## config.mk

```make
export PLATFORM = asap7
export DESIGN_NAME = axi_vga_capture
export DESIGN_NICKNAME = d
export VERILOG_FILES = /design/src/rtl/axi_vga_capture_pkg.sv /design/src/rtl/axi_vga_capture_packer.sv /design/src/rtl/axi_vga_capture.sv
export SDC_FILE = /design/constraint.sdc
export NUM_CORES = 2
export LEC_CHECK = 0
export BUFFER_PORTS_ARGS = -buffer_cell BUFx2_ASAP7_75t_R
export CAP_MARGIN = 20
export CORE_MARGIN = 0.5
export CORE_UTILIZATION = 43
export CORNER = TC
export DETAILED_ROUTE_END_ITERATION = 16
export PLACE_DENSITY = 0.72
export SETUP_SLACK_MARGIN = 15.0
export SLEW_MARGIN = 30
export SYNTH_ARGS = -nofsm -noshare
export SYNTH_HDL_FRONTEND = slang
export SYNTH_HIERARCHICAL = 1
export SYNTH_MINIMUM_KEEP_SIZE = 0
export SYNTH_SLANG_ARGS = --single-unit
```

## constraint.sdc

```tcl
# times in ps, capacitances in fF
create_clock -name clk_i -period 940 [get_ports clk_i]
set_input_delay 94 -clock clk_i [delete_from_list [all_inputs] [get_ports clk_i]]
set_output_delay 94 -clock clk_i [all_outputs]
set_load 10 [all_outputs]
```

## src/rtl/axi_vga_capture_pkg.sv

```systemverilog
// Shared types for the VGA capture path: pixel layout, FSM states
// and the AXI4 write-master bundles.
package axi_vga_capture_pkg;

  localparam int unsigned RedW       = 5;
  localparam int unsigned GreenW     = 6;
  localparam int unsigned BlueW      = 5;
  localparam int unsigned PixW       = RedW + GreenW + BlueW;
  localparam int unsigned AddrW      = 64;
  localparam int unsigned DataW      = 64;
  localparam int unsigned StrbW      = DataW / 8;
  localparam int unsigned PixPerWord = DataW / PixW;
  localparam int unsigned FifoD      = 32;

  typedef struct packed {
    logic [RedW-1:0]   r;
    logic [GreenW-1:0] g;
    logic [BlueW-1:0]  b;
  } pix_t;

  typedef enum logic [2:0] {
    F_IDLE,
    F_ARMED,
    F_CAPTURE,
    F_DRAIN,
    F_FLUSH
  } frame_state_e;

  typedef enum logic [1:0] {
    W_IDLE,
    W_AW,
    W_W,
    W_B
  } wr_state_e;

  typedef struct packed {
    logic [3:0]       aw_id;
    logic [AddrW-1:0] aw_addr;
    logic [7:0]       aw_len;
    logic [2:0]       aw_size;
    logic [1:0]       aw_burst;
    logic [3:0]       aw_cache;
    logic [2:0]       aw_prot;
    logic             aw_valid;
    logic [DataW-1:0] w_data;
    logic [StrbW-1:0] w_strb;
    logic             w_last;
    logic             w_valid;
    logic             b_ready;
    logic             ar_valid;
    logic             r_ready;
  } cap_axi_req_t;

  typedef struct packed {
    logic       aw_ready;
    logic       w_ready;
    logic       b_valid;
    logic [1:0] b_resp;
  } cap_axi_resp_t;

endpackage

```

## src/rtl/axi_vga_capture_packer.sv

```systemverilog
// Packs consecutive pixels into one AXI word, pixel 0 in the LSBs.
// The finished word is presented for one cycle after its last pixel.
module axi_vga_capture_packer #(
  parameter int unsigned PixWidth  = 16,
  parameter int unsigned DataWidth = 64
) (
  input  logic                 clk_i,
  input  logic                 rst_ni,
  input  logic                 clr_i,
  input  logic                 pix_valid_i,
  input  logic [PixWidth-1:0]  pix_i,
  output logic                 word_valid_o,
  output logic [DataWidth-1:0] word_o
);

  localparam int unsigned PerWord = DataWidth / PixWidth;

  logic [7:0]           cnt_q;
  logic [DataWidth-1:0] acc_q;
  logic [DataWidth-1:0] acc_d;
  logic [DataWidth-1:0] word_q;
  logic                 vld_q;
  logic                 last;

  assign last = cnt_q == 8'(PerWord - 1);

  always_comb begin
    acc_d = acc_q;
    acc_d[cnt_q*PixWidth +: PixWidth] = pix_i;
  end

  always_ff @(posedge clk_i or negedge rst_ni) begin
    if (!rst_ni) begin
      cnt_q  <= '0;
      acc_q  <= '0;
      word_q <= '0;
      vld_q  <= 1'b0;
    end else if (clr_i) begin
      cnt_q <= '0;
      vld_q <= 1'b0;
    end else begin
      vld_q <= 1'b0;
      if (pix_valid_i) begin
        acc_q <= acc_d;
        if (last) begin
          cnt_q  <= '0;
          word_q <= acc_d;
          vld_q  <= 1'b1;
        end else begin
          cnt_q <= cnt_q + 8'd1;
        end
      end
    end
  end

  assign word_valid_o = vld_q;
  assign word_o       = word_q;

endmodule

```

## src/rtl/axi_vga_capture.sv

```systemverilog
// Captures an RGB video stream and writes whole frames to memory
// as AXI4 INCR bursts, one burst outstanding at a time.
module axi_vga_capture
  import axi_vga_capture_pkg::*;
#(
  parameter int unsigned RedWidth     = RedW,
  parameter int unsigned GreenWidth   = GreenW,
  parameter int unsigned BlueWidth    = BlueW,
  parameter int unsigned AXIAddrWidth = AddrW,
  parameter int unsigned AXIDataWidth = DataW,
  parameter int unsigned AXIStrbWidth = StrbW,
  parameter int unsigned FifoDepth    = FifoD,
  parameter type         axi_req_t    = cap_axi_req_t,
  parameter type         axi_resp_t   = cap_axi_resp_t
) (
  input  logic                    clk_i,
  input  logic                    rst_ni,
  input  logic                    enable_i,
  input  logic [AXIAddrWidth-1:0] start_addr_i,
  input  logic [31:0]             frame_size_i,
  input  logic [7:0]              burst_len_i,
  input  logic                    vsync_i,
  input  logic                    de_i,
  input  logic                    pix_en_i,
  input  logic [RedWidth-1:0]     red_i,
  input  logic [GreenWidth-1:0]   green_i,
  input  logic [BlueWidth-1:0]    blue_i,
  output axi_req_t                axi_req_o,
  input  axi_resp_t               axi_resp_i,
  output logic                    busy_o,
  output logic                    frame_done_o,
  output logic                    overflow_o,
  output logic                    error_o
);

  localparam int unsigned PixWidth = RedWidth + GreenWidth + BlueWidth;
  localparam int unsigned PtrW     = $clog2(FifoDepth);
  localparam int unsigned CntW     = PtrW + 1;
  localparam int unsigned ShAmt    = $clog2(AXIStrbWidth);
  localparam logic [2:0]  AxSize   = 3'(ShAmt);

  if (AXIDataWidth % PixWidth != 0) begin : g_pixw_chk
    $error("AXIDataWidth must be a multiple of the pixel width");
  end

  frame_state_e fs_q;
  wr_state_e    ws_q;

  logic                    vsync_q;
  logic [AXIAddrWidth-1:0] base_q;
  logic [31:0]             fsize_q;
  logic [7:0]              blen_q;
  logic [31:0]             pushed_q;
  logic [31:0]             dropped_q;
  logic [31:0]             widx_q;
  logic                    done_q;
  logic                    ovf_q;
  logic                    err_q;
  logic [AXIAddrWidth-1:0] aw_addr_q;
  logic [7:0]              aw_len_q;
  logic [2:0]              aw_size_q;
  logic [7:0]              wcnt_q;

  logic [AXIDataWidth-1:0] mem_q [FifoDepth];
  logic [PtrW-1:0]         wptr_q;
  logic [PtrW-1:0]         rptr_q;
  logic [CntW-1:0]         cnt_q;

  pix_t                    pix;
  logic                    cap_active;
  logic                    word_vld;
  logic [AXIDataWidth-1:0] word;
  logic                    push_req;
  logic                    push;
  logic                    drop;
  logic                    pop;
  logic                    full;
  logic                    flush;
  logic                    w_valid;
  logic                    vs_rise;
  logic                    arm_go;
  logic                    last_word;
  logic                    drain_done;
  logic                    b_err;
  logic                    issue;
  logic [31:0]             rem;
  logic [31:0]             bl1;
  logic [31:0]             beats;

  assign pix        = '{r: red_i, g: green_i, b: blue_i};
  assign cap_active = (fs_q == F_CAPTURE) && enable_i;
  assign vs_rise    = vsync_i && !vsync_q;
  assign arm_go     = (fs_q == F_ARMED) && enable_i && vs_rise;

  axi_vga_capture_packer #(
    .PixWidth (PixWidth),
    .DataWidth(AXIDataWidth)
  ) u_packer (
    .clk_i       (clk_i),
    .rst_ni      (rst_ni),
    .clr_i       (!cap_active),
    .pix_valid_i (cap_active && de_i && pix_en_i),
    .pix_i       (pix),
    .word_valid_o(word_vld),
    .word_o      (word)
  );

  assign w_valid   = ws_q == W_W;
  assign pop       = w_valid && axi_resp_i.w_ready;
  assign full      = cnt_q == CntW'(FifoDepth);
  assign push_req  = word_vld && cap_active;
  assign push      = push_req && (!full || pop);
  assign drop      = push_req && !push;
  assign flush     = (fs_q == F_FLUSH) && (ws_q == W_IDLE);
  assign last_word = push_req && (pushed_q + 32'd1 == fsize_q);
  assign b_err     = (ws_q == W_B) && axi_resp_i.b_valid
                     && (axi_resp_i.b_resp != 2'b00);

  // Dropped words never reach memory, so the write side only
  // expects the words that were actually stored.
  assign rem   = fsize_q - dropped_q - widx_q;
  assign bl1   = 32'(blen_q) + 32'd1;
  assign beats = (rem < bl1) ? rem : bl1;
  assign issue = (ws_q == W_IDLE) && enable_i
                 && (fs_q == F_CAPTURE || fs_q == F_DRAIN)
                 && (rem != 32'd0) && (32'(cnt_q) >= beats);
  assign drain_done = (ws_q == W_IDLE)
                      && (widx_q == fsize_q - dropped_q);

  always_ff @(posedge clk_i or negedge rst_ni) begin
    if (!rst_ni) begin
      fs_q      <= F_IDLE;
      vsync_q   <= 1'b0;
      base_q    <= '0;
      fsize_q   <= '0;
      blen_q    <= '0;
      pushed_q  <= '0;
      dropped_q <= '0;
      done_q    <= 1'b0;
      ovf_q     <= 1'b0;
      err_q     <= 1'b0;
    end else begin
      vsync_q <= vsync_i;
      done_q  <= 1'b0;
      if (push_req) pushed_q <= pushed_q + 32'd1;
      if (drop) begin
        dropped_q <= dropped_q + 32'd1;
        ovf_q     <= 1'b1;
      end
      if (b_err) err_q <= 1'b1;
      unique case (fs_q)
        F_IDLE: begin
          if (enable_i) begin
            fs_q  <= F_ARMED;
            ovf_q <= 1'b0;
            err_q <= 1'b0;
          end
        end
        F_ARMED: begin
          if (!enable_i) begin
            fs_q <= F_IDLE;
          end else if (vs_rise) begin
            fs_q      <= F_CAPTURE;
            base_q    <= start_addr_i;
            fsize_q   <= frame_size_i;
            blen_q    <= burst_len_i;
            pushed_q  <= '0;
            dropped_q <= '0;
          end
        end
        F_CAPTURE: begin
          if (!enable_i) fs_q <= F_FLUSH;
          else if (last_word) fs_q <= F_DRAIN;
        end
        F_DRAIN: begin
          if (!enable_i) begin
            fs_q <= F_FLUSH;
          end else if (drain_done) begin
            fs_q   <= F_ARMED;
            done_q <= 1'b1;
          end
        end
        F_FLUSH: begin
          if (ws_q == W_IDLE) fs_q <= F_IDLE;
        end
        default: fs_q <= F_IDLE;
      endcase
    end
  end

  always_ff @(posedge clk_i or negedge rst_ni) begin
    if (!rst_ni) begin
      ws_q      <= W_IDLE;
      widx_q    <= '0;
      aw_addr_q <= '0;
      aw_len_q  <= '0;
      aw_size_q <= '0;
      wcnt_q    <= '0;
    end else begin
      unique case (ws_q)
        W_IDLE: begin
          if (arm_go) widx_q <= '0;
          if (issue) begin
            ws_q      <= W_AW;
            aw_addr_q <= base_q
                         + (AXIAddrWidth'(widx_q) << ShAmt);
            aw_len_q  <= 8'(beats - 32'd1);
            aw_size_q <= AxSize;
            widx_q    <= widx_q + beats;
            wcnt_q    <= '0;
          end
        end
        W_AW: begin
          if (axi_resp_i.aw_ready) ws_q <= W_W;
        end
        W_W: begin
          if (pop) begin
            if (wcnt_q == aw_len_q) ws_q <= W_B;
            else wcnt_q <= wcnt_q + 8'd1;
          end
        end
        W_B: begin
          if (axi_resp_i.b_valid) ws_q <= W_IDLE;
        end
        default: ws_q <= W_IDLE;
      endcase
    end
  end

  always_ff @(posedge clk_i or negedge rst_ni) begin
    if (!rst_ni) begin
      wptr_q <= '0;
      rptr_q <= '0;
      cnt_q  <= '0;
    end else if (flush) begin
      wptr_q <= '0;
      rptr_q <= '0;
      cnt_q  <= '0;
    end else begin
      if (push) begin
        wptr_q <= (wptr_q == PtrW'(FifoDepth - 1))
                  ? '0 : wptr_q + 1'b1;
      end
      if (pop) begin
        rptr_q <= (rptr_q == PtrW'(FifoDepth - 1))
                  ? '0 : rptr_q + 1'b1;
      end
      cnt_q <= cnt_q + CntW'(push) - CntW'(pop);
    end
  end

  always_ff @(posedge clk_i) begin
    if (push) mem_q[wptr_q] <= word;
  end

  always_comb begin
    axi_req_o          = '0;
    axi_req_o.aw_valid = ws_q == W_AW;
    axi_req_o.aw_addr  = aw_addr_q;
    axi_req_o.aw_len   = aw_len_q;
    axi_req_o.aw_size  = aw_size_q;
    axi_req_o.aw_burst = (ws_q == W_AW) ? 2'b01 : 2'b00;
    axi_req_o.w_valid  = w_valid;
    axi_req_o.w_data   = w_valid ? mem_q[rptr_q] : '0;
    axi_req_o.w_strb   = w_valid ? '1 : '0;
    axi_req_o.w_last   = w_valid && (wcnt_q == aw_len_q);
    axi_req_o.b_ready  = ws_q == W_B;
  end

  assign busy_o = (fs_q == F_CAPTURE) || (fs_q == F_DRAIN)
                  || (fs_q == F_FLUSH) || (ws_q != W_IDLE);
  assign frame_done_o = done_q;
  assign overflow_o   = ovf_q;
  assign error_o      = err_q;

endmodule
```

# ---- Yosys cells after proc, flatten, opt, wreduce, memory -nomap -nowiden
# Memory sizes are Yosys's and may differ from the RTL's.
# Cells that the tools add are included.
dict set report classes {
  add_sub_neg 15
  order_cmp 2
  n_eq_ne 26
  n_shift 2
  n_mux 58
  n_reduce_logical 44
}
# operator count
set op_table {}
lappend op_table {{$mux 32} 11}
lappend op_table {{$add 32x1->32 const B} 2}
lappend op_table {{$add 64x35->64} 1}
lappend op_table {{$bwmux 64} 1}
lappend op_table {{$eq 32x32->1} 2}
lappend op_table {{$mux 64} 1}
lappend op_table {{$shift 16x34->64 const A} 1}
lappend op_table {{$shiftx 16x34->64} 1}
lappend op_table {{$sub 32x32->32} 2}
lappend op_table {{$mux 8} 7}
lappend op_table {{$neg 12->34} 1}
lappend op_table {{$add 32x32->32} 1}
lappend op_table {{$ge 6x32->1} 1}
lappend op_table {{$lt 32x9->1} 1}
lappend op_table {{$reduce_bool 32->1} 1}
lappend op_table {{$mux 5} 6}
lappend op_table {{$mux 3} 8}
lappend op_table {{$logic_and 1x1->1} 20}
lappend op_table {{$add 8x1->8 const B} 2}
lappend op_table {{$pmux 8 s2} 1}
lappend op_table {{$mux 1} 15}
lappend op_table {{$pmux 3 s5} 1}
lappend op_table {{$reduce_bool 2->1} 6}
lappend op_table {{$add 5x1->5 const B} 2}
lappend op_table {{other kinds (27)} 52}
dict set report totals {
  ff_bits 443
  mem_bits_rw 2048
  in_bits 131
  output_inout_bits 170
  word_cells 171
  memories 1
}
# name words width read_ports rd_ports_with_merged_regs wr line_no
set mem_list {}
lappend mem_list {mem_q 32 64 1 0 1 axi_vga_capture.sv:64} ;# logic [AXIDataWidth-1:0] mem_q [FifoDepth];

# ---- Longest topological paths before layout
dict set report depth {
  depth_word 10
  ltp_mapped 31
  ltp_nobuf 29
}

# ---- Modules after synthesis
# The synthesis kept the hierarchy.
# module instances cells_per_inst area_per_inst_um2 seq_area_each_um2
set by_module_without_submodules {}
lappend by_module_without_submodules {axi_vga_capture 1 14027 1752.064 713.195}
lappend by_module_without_submodules {axi_vga_capture_packer 1 582 87.232 45.869}

# ---- Least setup slack after synthesis
# No wires, ideal clock.
dict set report synth_timing {
  kind {flip-flop to flip-flop}
  from {register dropped_q[0]}
  to {register widx_q[22]}
  setup_ps 26.6
  arrival_ps 1049.2
  required_ps 913.4
  path_slack_ps -135.8
  path_stages_with_launch 31
  n_path_buf 3
  period_less_slack_ps 1075.8
  cell_sequence {DFFASRHQNx1 INVx1 AND2x2 FAx1 FAx1 INVx1 AO21x1 AO221x1 MAJx2 MAJx2 MAJx2 OA21x2 OR3x1 AO211x2 OR5x1 OR3x1 OR4x1 BUFx6f AO21x1 BUFx4f FAx1 INVx1 MAJx2 MAJx2 MAJx2 MAJx2 OR3x1 AO221x1 BUFx3 OR5x1 AOI221x1}
}
dict set report synth_via {
  elab_chain_cells 8
  elab_cells_between_ends 12
  cone_classes {add/sub: 3; order compare: 2; mux: 2; reduce/logical: 5}
}
# item line_no
set synth_lines {}
lappend synth_lines {{start: declaration} axi_vga_capture.sv:54} ;# logic [31:0] dropped_q;
lappend synth_lines {{start signal: assignment} axi_vga_capture.sv:147} ;# dropped_q <= dropped_q + 32'd1;
lappend synth_lines {{$sub 32x32->32 * (2 in series)} axi_vga_capture.sv:121} ;# assign rem = fsize_q - dropped_q - widx_q;
lappend synth_lines {{$lt 32x9->1} axi_vga_capture.sv:123} ;# assign beats = (rem < bl1) ? rem : bl1;
lappend synth_lines {{$mux 32} axi_vga_capture.sv:123}
lappend synth_lines {{$ge 6x32->1} axi_vga_capture.sv:126} ;# && (rem != 32'd0) && (32'(cnt_q) >= beats);
lappend synth_lines {{$logic_and 1x1->1} axi_vga_capture.sv:126}
lappend synth_lines {{$reduce_bool 2->1 (no source line)} n/a}
lappend synth_lines {{$reduce_and 2->1 (no source line)} n/a}
lappend synth_lines {{end signal: assignment} axi_vga_capture.sv:209} ;# widx_q <= widx_q + beats;
lappend synth_lines {{end: declaration} axi_vga_capture.sv:55} ;# logic [31:0] widx_q;
# Mark *: on every way between the ends. The rest lies on a longest branch, timed or not.
# A chain may end at the register's enable or synchronous reset.

# ---- Final worst setup path
# Same ends and word-level chain as after synthesis.

==> results.txt <==
Multi-input gate area: 935 sq um
Yosys cell types: 54
Commonest cells in the synthesized netlist: AO21x1 (2,688), NOR2x1 (2,196), DFFHQNx1 (2,048), BUFx2 (1,272), INVx1 (1,144)
Gate count of the mapped netlist: 14,600
RSZ-0062 raised after global routing: yes
Number of global-route vias before repair: 112,000
Area share of the largest cell type after synthesis: 0.325
H-tree Lvls: 4
Sw Pwr: 4.90 mW
Post-Route Utilization: 0.469
RePlAce Congestion: 0.586
Setup ws final: -62.8 ps
TNS Setup: -2499 ps
Synthesized cell area: 1840 sq um
Synth area leaders: DFFHQNx1 (32%), AO21x1 (13%), NOR2x1 (10%)
Die area: 4410 sq um
Post-DP HPWL: 26,900 microns
Top FF cell, synth: DFFHQNx1
Slowest CP cell: DFFASRHQNx1
Worst-Margin Slew: 303 ps
Core area: 4270 sq um
Async SR Flop Fraction: 0.173
Bufs on Longest Clock Path: 4
Reg area: 759 sq um
Area growth, synth to finish: 8.81%
Initial core utilization: 0.431
Max FO, Critical Path: 7
Final setup viols: 110
Headroom to the max-slew limit: 0.0546
Worst EP required: 1039 ps
First-pass GRT wire length: 65,900 microns
Fraction of layout cells with a size suffix above 1: 0.260
CP endpoint kind: register
Clock Skews: 18.2 ps
Critical path data arrival time: 1101 ps
Yosys warns: 33
Clk network pwr share: 0.220
Register bit total from synthesis: 2,475
Max Slew Vio Count: 0
Pre-antenna DRT Iters: 5
Crit path kind: register to register
Fin cells: 16,100
Root Buffer Master: BUFx16f
Sequential share of power: 0.253
Buffers added on ports: 285
Internal Power: 8.37 mW
Sequential share of the synthesized area: 0.413
Fill count: 20,200
Leakage power: 1870 nW
Num CTS Buffers: 142
Total track usage: 0.118
Maxcap violations: 0
Routed wire length: 45,000 microns
Switching part of the total: 0.369
# IOs: 301
DRT iter0 DRCs: 3,833
Die Height: 66.4 microns
Via-to-Cell Ratio: 8.10
Die Wd: 66.4 microns
Ant diodes: 0
Hold Fails Final Rpt: 0
Hold crit path type: primary input to register
Worst setup SP type: register
Maximum vdd drop: 4.77 mV
Min cycle time layout: 1003 ps
Most common cell in the netlist: AO21x1
Power Dens Cells: 6630 nW/um^2
ANT nets after route: 0
Average size of a mapped cell: 0.126 sq um
CTS tree: done
Yosys top cell by area: DFFHQNx1
Reg clk slew, reported paths: 16 ps
Worst hold margin: 18.9 ps
NumNets Final: 15,400
DR vias: 130,000
Placed cell count: 15,400
GR Overflow Total: 0
Status: complete, but fails checks
Worst-Skew Late Latency: 132 ps
Clock sink total: 2,475
Drt drc: 0
Crit path largest cell delay: 60 ps
Crit share post-route: 1.07
Largest net degree at the start of global routing: 172
Rows: 242
Failing checks: negative setup slack
CP most frequent cell: MAJx2
Routed len/inst: 2.80 microns
Achievable frequency: 0.997 GHz
Part of the power in combinational logic: 0.527
## layer usage
layer  routed length [microns]  part of all wire  track usage  up-vias
M3                       21600              0.48        0.242     8208
M2                       16700              0.37        0.291    72100
M1                           -                 -            -    49200
M5                         737             0.016       0.0133       14
M7                           0                 0            0        -
M4                        5900              0.13       0.0300      589
M6                          15           0.00033            0        2
## power by group through the flow
| stage | clock network [mW] | logic, mW | registers, mW |
|---|---|---|---|
| final | 2.92 | 6.99 | 3.36 |
| after global routing | 3.02 | 7.22 | 3.36 |
| after CTS | 2.93 | 6.83 | 3.36 |
| after detailed placement | 0 | 6.70 | 3.45 |
| after global placement | 0 | 6.68 | 3.45 |
| after floorplan | 0 | 5.35 | 3.39 |
## state kept, by name, summed over array words and instances, names as in the netlist, 8 cells and up
| register | flops |
|---|---|
| widx_q | 32 |
| blen_q | 8 |
| u_packer/cnt_q | 8 |
| wcnt_q | 8 |
| fsize_q | 32 |
| base_q | 64 |
| dropped_q | 32 |
| mem_q | 2048 |
| pushed_q | 32 |
| u_packer/acc_q | 48 |
| aw_len_q | 8 |
| u_packer/word_o | 64 |
| aw_addr_q | 64 |
## logic make-up (layout without fill, tap and decap cells)
| kind of cell | count (synthesis) | count (layout) | share of synthesized area |
|---|---|---|---|
| other cells | 3 | 442 | 0.0000713 |
| buf+inv | 2452 | 2733 | 0.0798 |
| xor+xnor | 295 | 295 | 0.0258 |
| fa+ha+maj | 71 | 71 | 0.00530 |
| simple gates | 4862 | 4862 | 0.234 |
| flops | 2475 | 2475 | 0.413 |
| compound gates | 4451 | 4451 | 0.242 |
## layout by cell type, fill, tap and decap left out, types with 29 or more instances in the layout
cell,count
AND2x2,488
AND3x1,357
AND4x1,61
AO21x1,2684
AOI21x1,125
BUFx10,48
BUFx12f,29
BUFx16f,33
BUFx2,626
BUFx24,162
BUFx3,507
BUFx6f,125
DFFASRHQNx1,427
DFFHQNx1,2048
INVx1,1112
MAJx2,65
NAND2x1,951
NOR2x1,2195
OA211x2,936
OA21x2,350
OA31x2,34
OAI21x1,179
OR2x2,124
OR3x1,537
OR4x1,58
TIEHIx1,427
XNOR2x2,180
XOR2x2,110
## stage by stage
step / cell area [sq um] / setup slack [ps] / total power [mW]
floorplan: 1860 / -105 / 8.74
global placement: 1860 / -103 / 10.1
detailed placement: 1870 / -95.0 / 10.2
CTS: 1980 / -41.6 / 13.1
global route: 2000 / -85.0 / 13.6
finish: 2000 / -62.8 / 13.3
## path summary, 6_finish.rpt
| kind | startpoint | depth (start not counted) | end | slack [ps] |
|---|---|---|---|---|
| max | dropped_q[0] | 28 | widx_q[22] | -63 |
| min | frame_size_i[2] | 3 | fsize_q[2] | 19 |
| max reg2reg | dropped_q[0] | 28 | widx_q[22] | -63 |
| min reg2reg | u_packer/acc_q[41] | 2 | u_packer/word_o[41] | 57 |
| max in group asynchronous | rst_ni | 5 | aw_addr_q[63] | 784 |
| min in group asynchronous | rst_ni | 4 | blen_q[1] | 32 |
## timing repair
item	4_1_cts	5_1_grt
pin swaps	78	46
setup buffers	29	11
hold endpoints to repair	193	0
hold buffers	321	0
resized for setup	89	16
setup endpoints to repair	114	115
cloned	8	1
## critical path: cells and delay by family, from the launching register on
family	cells	cell delay, ps
AND/OR/NAND/NOR	10	358
buffers and inverters	2	29
flip-flops	1	60
adder cells (fa/ha/maj)	8	256
XOR/XNOR	1	27
AO/OA/AOI/OAI	7	242
## area by class of cell
cell class	count	area share
Clock buffer	220	0.0368
Tap cell	728	0.0106
Multi-Input combinational cell	9679	0.467
Timing Repair Buffer	1336	0.0683
Inverter	1144	0.0253
Clock inverter	33	0.00262
Tie cell	442	0.00966
Sequential cell	2475	0.379
(Power assumes the default switching activity.)
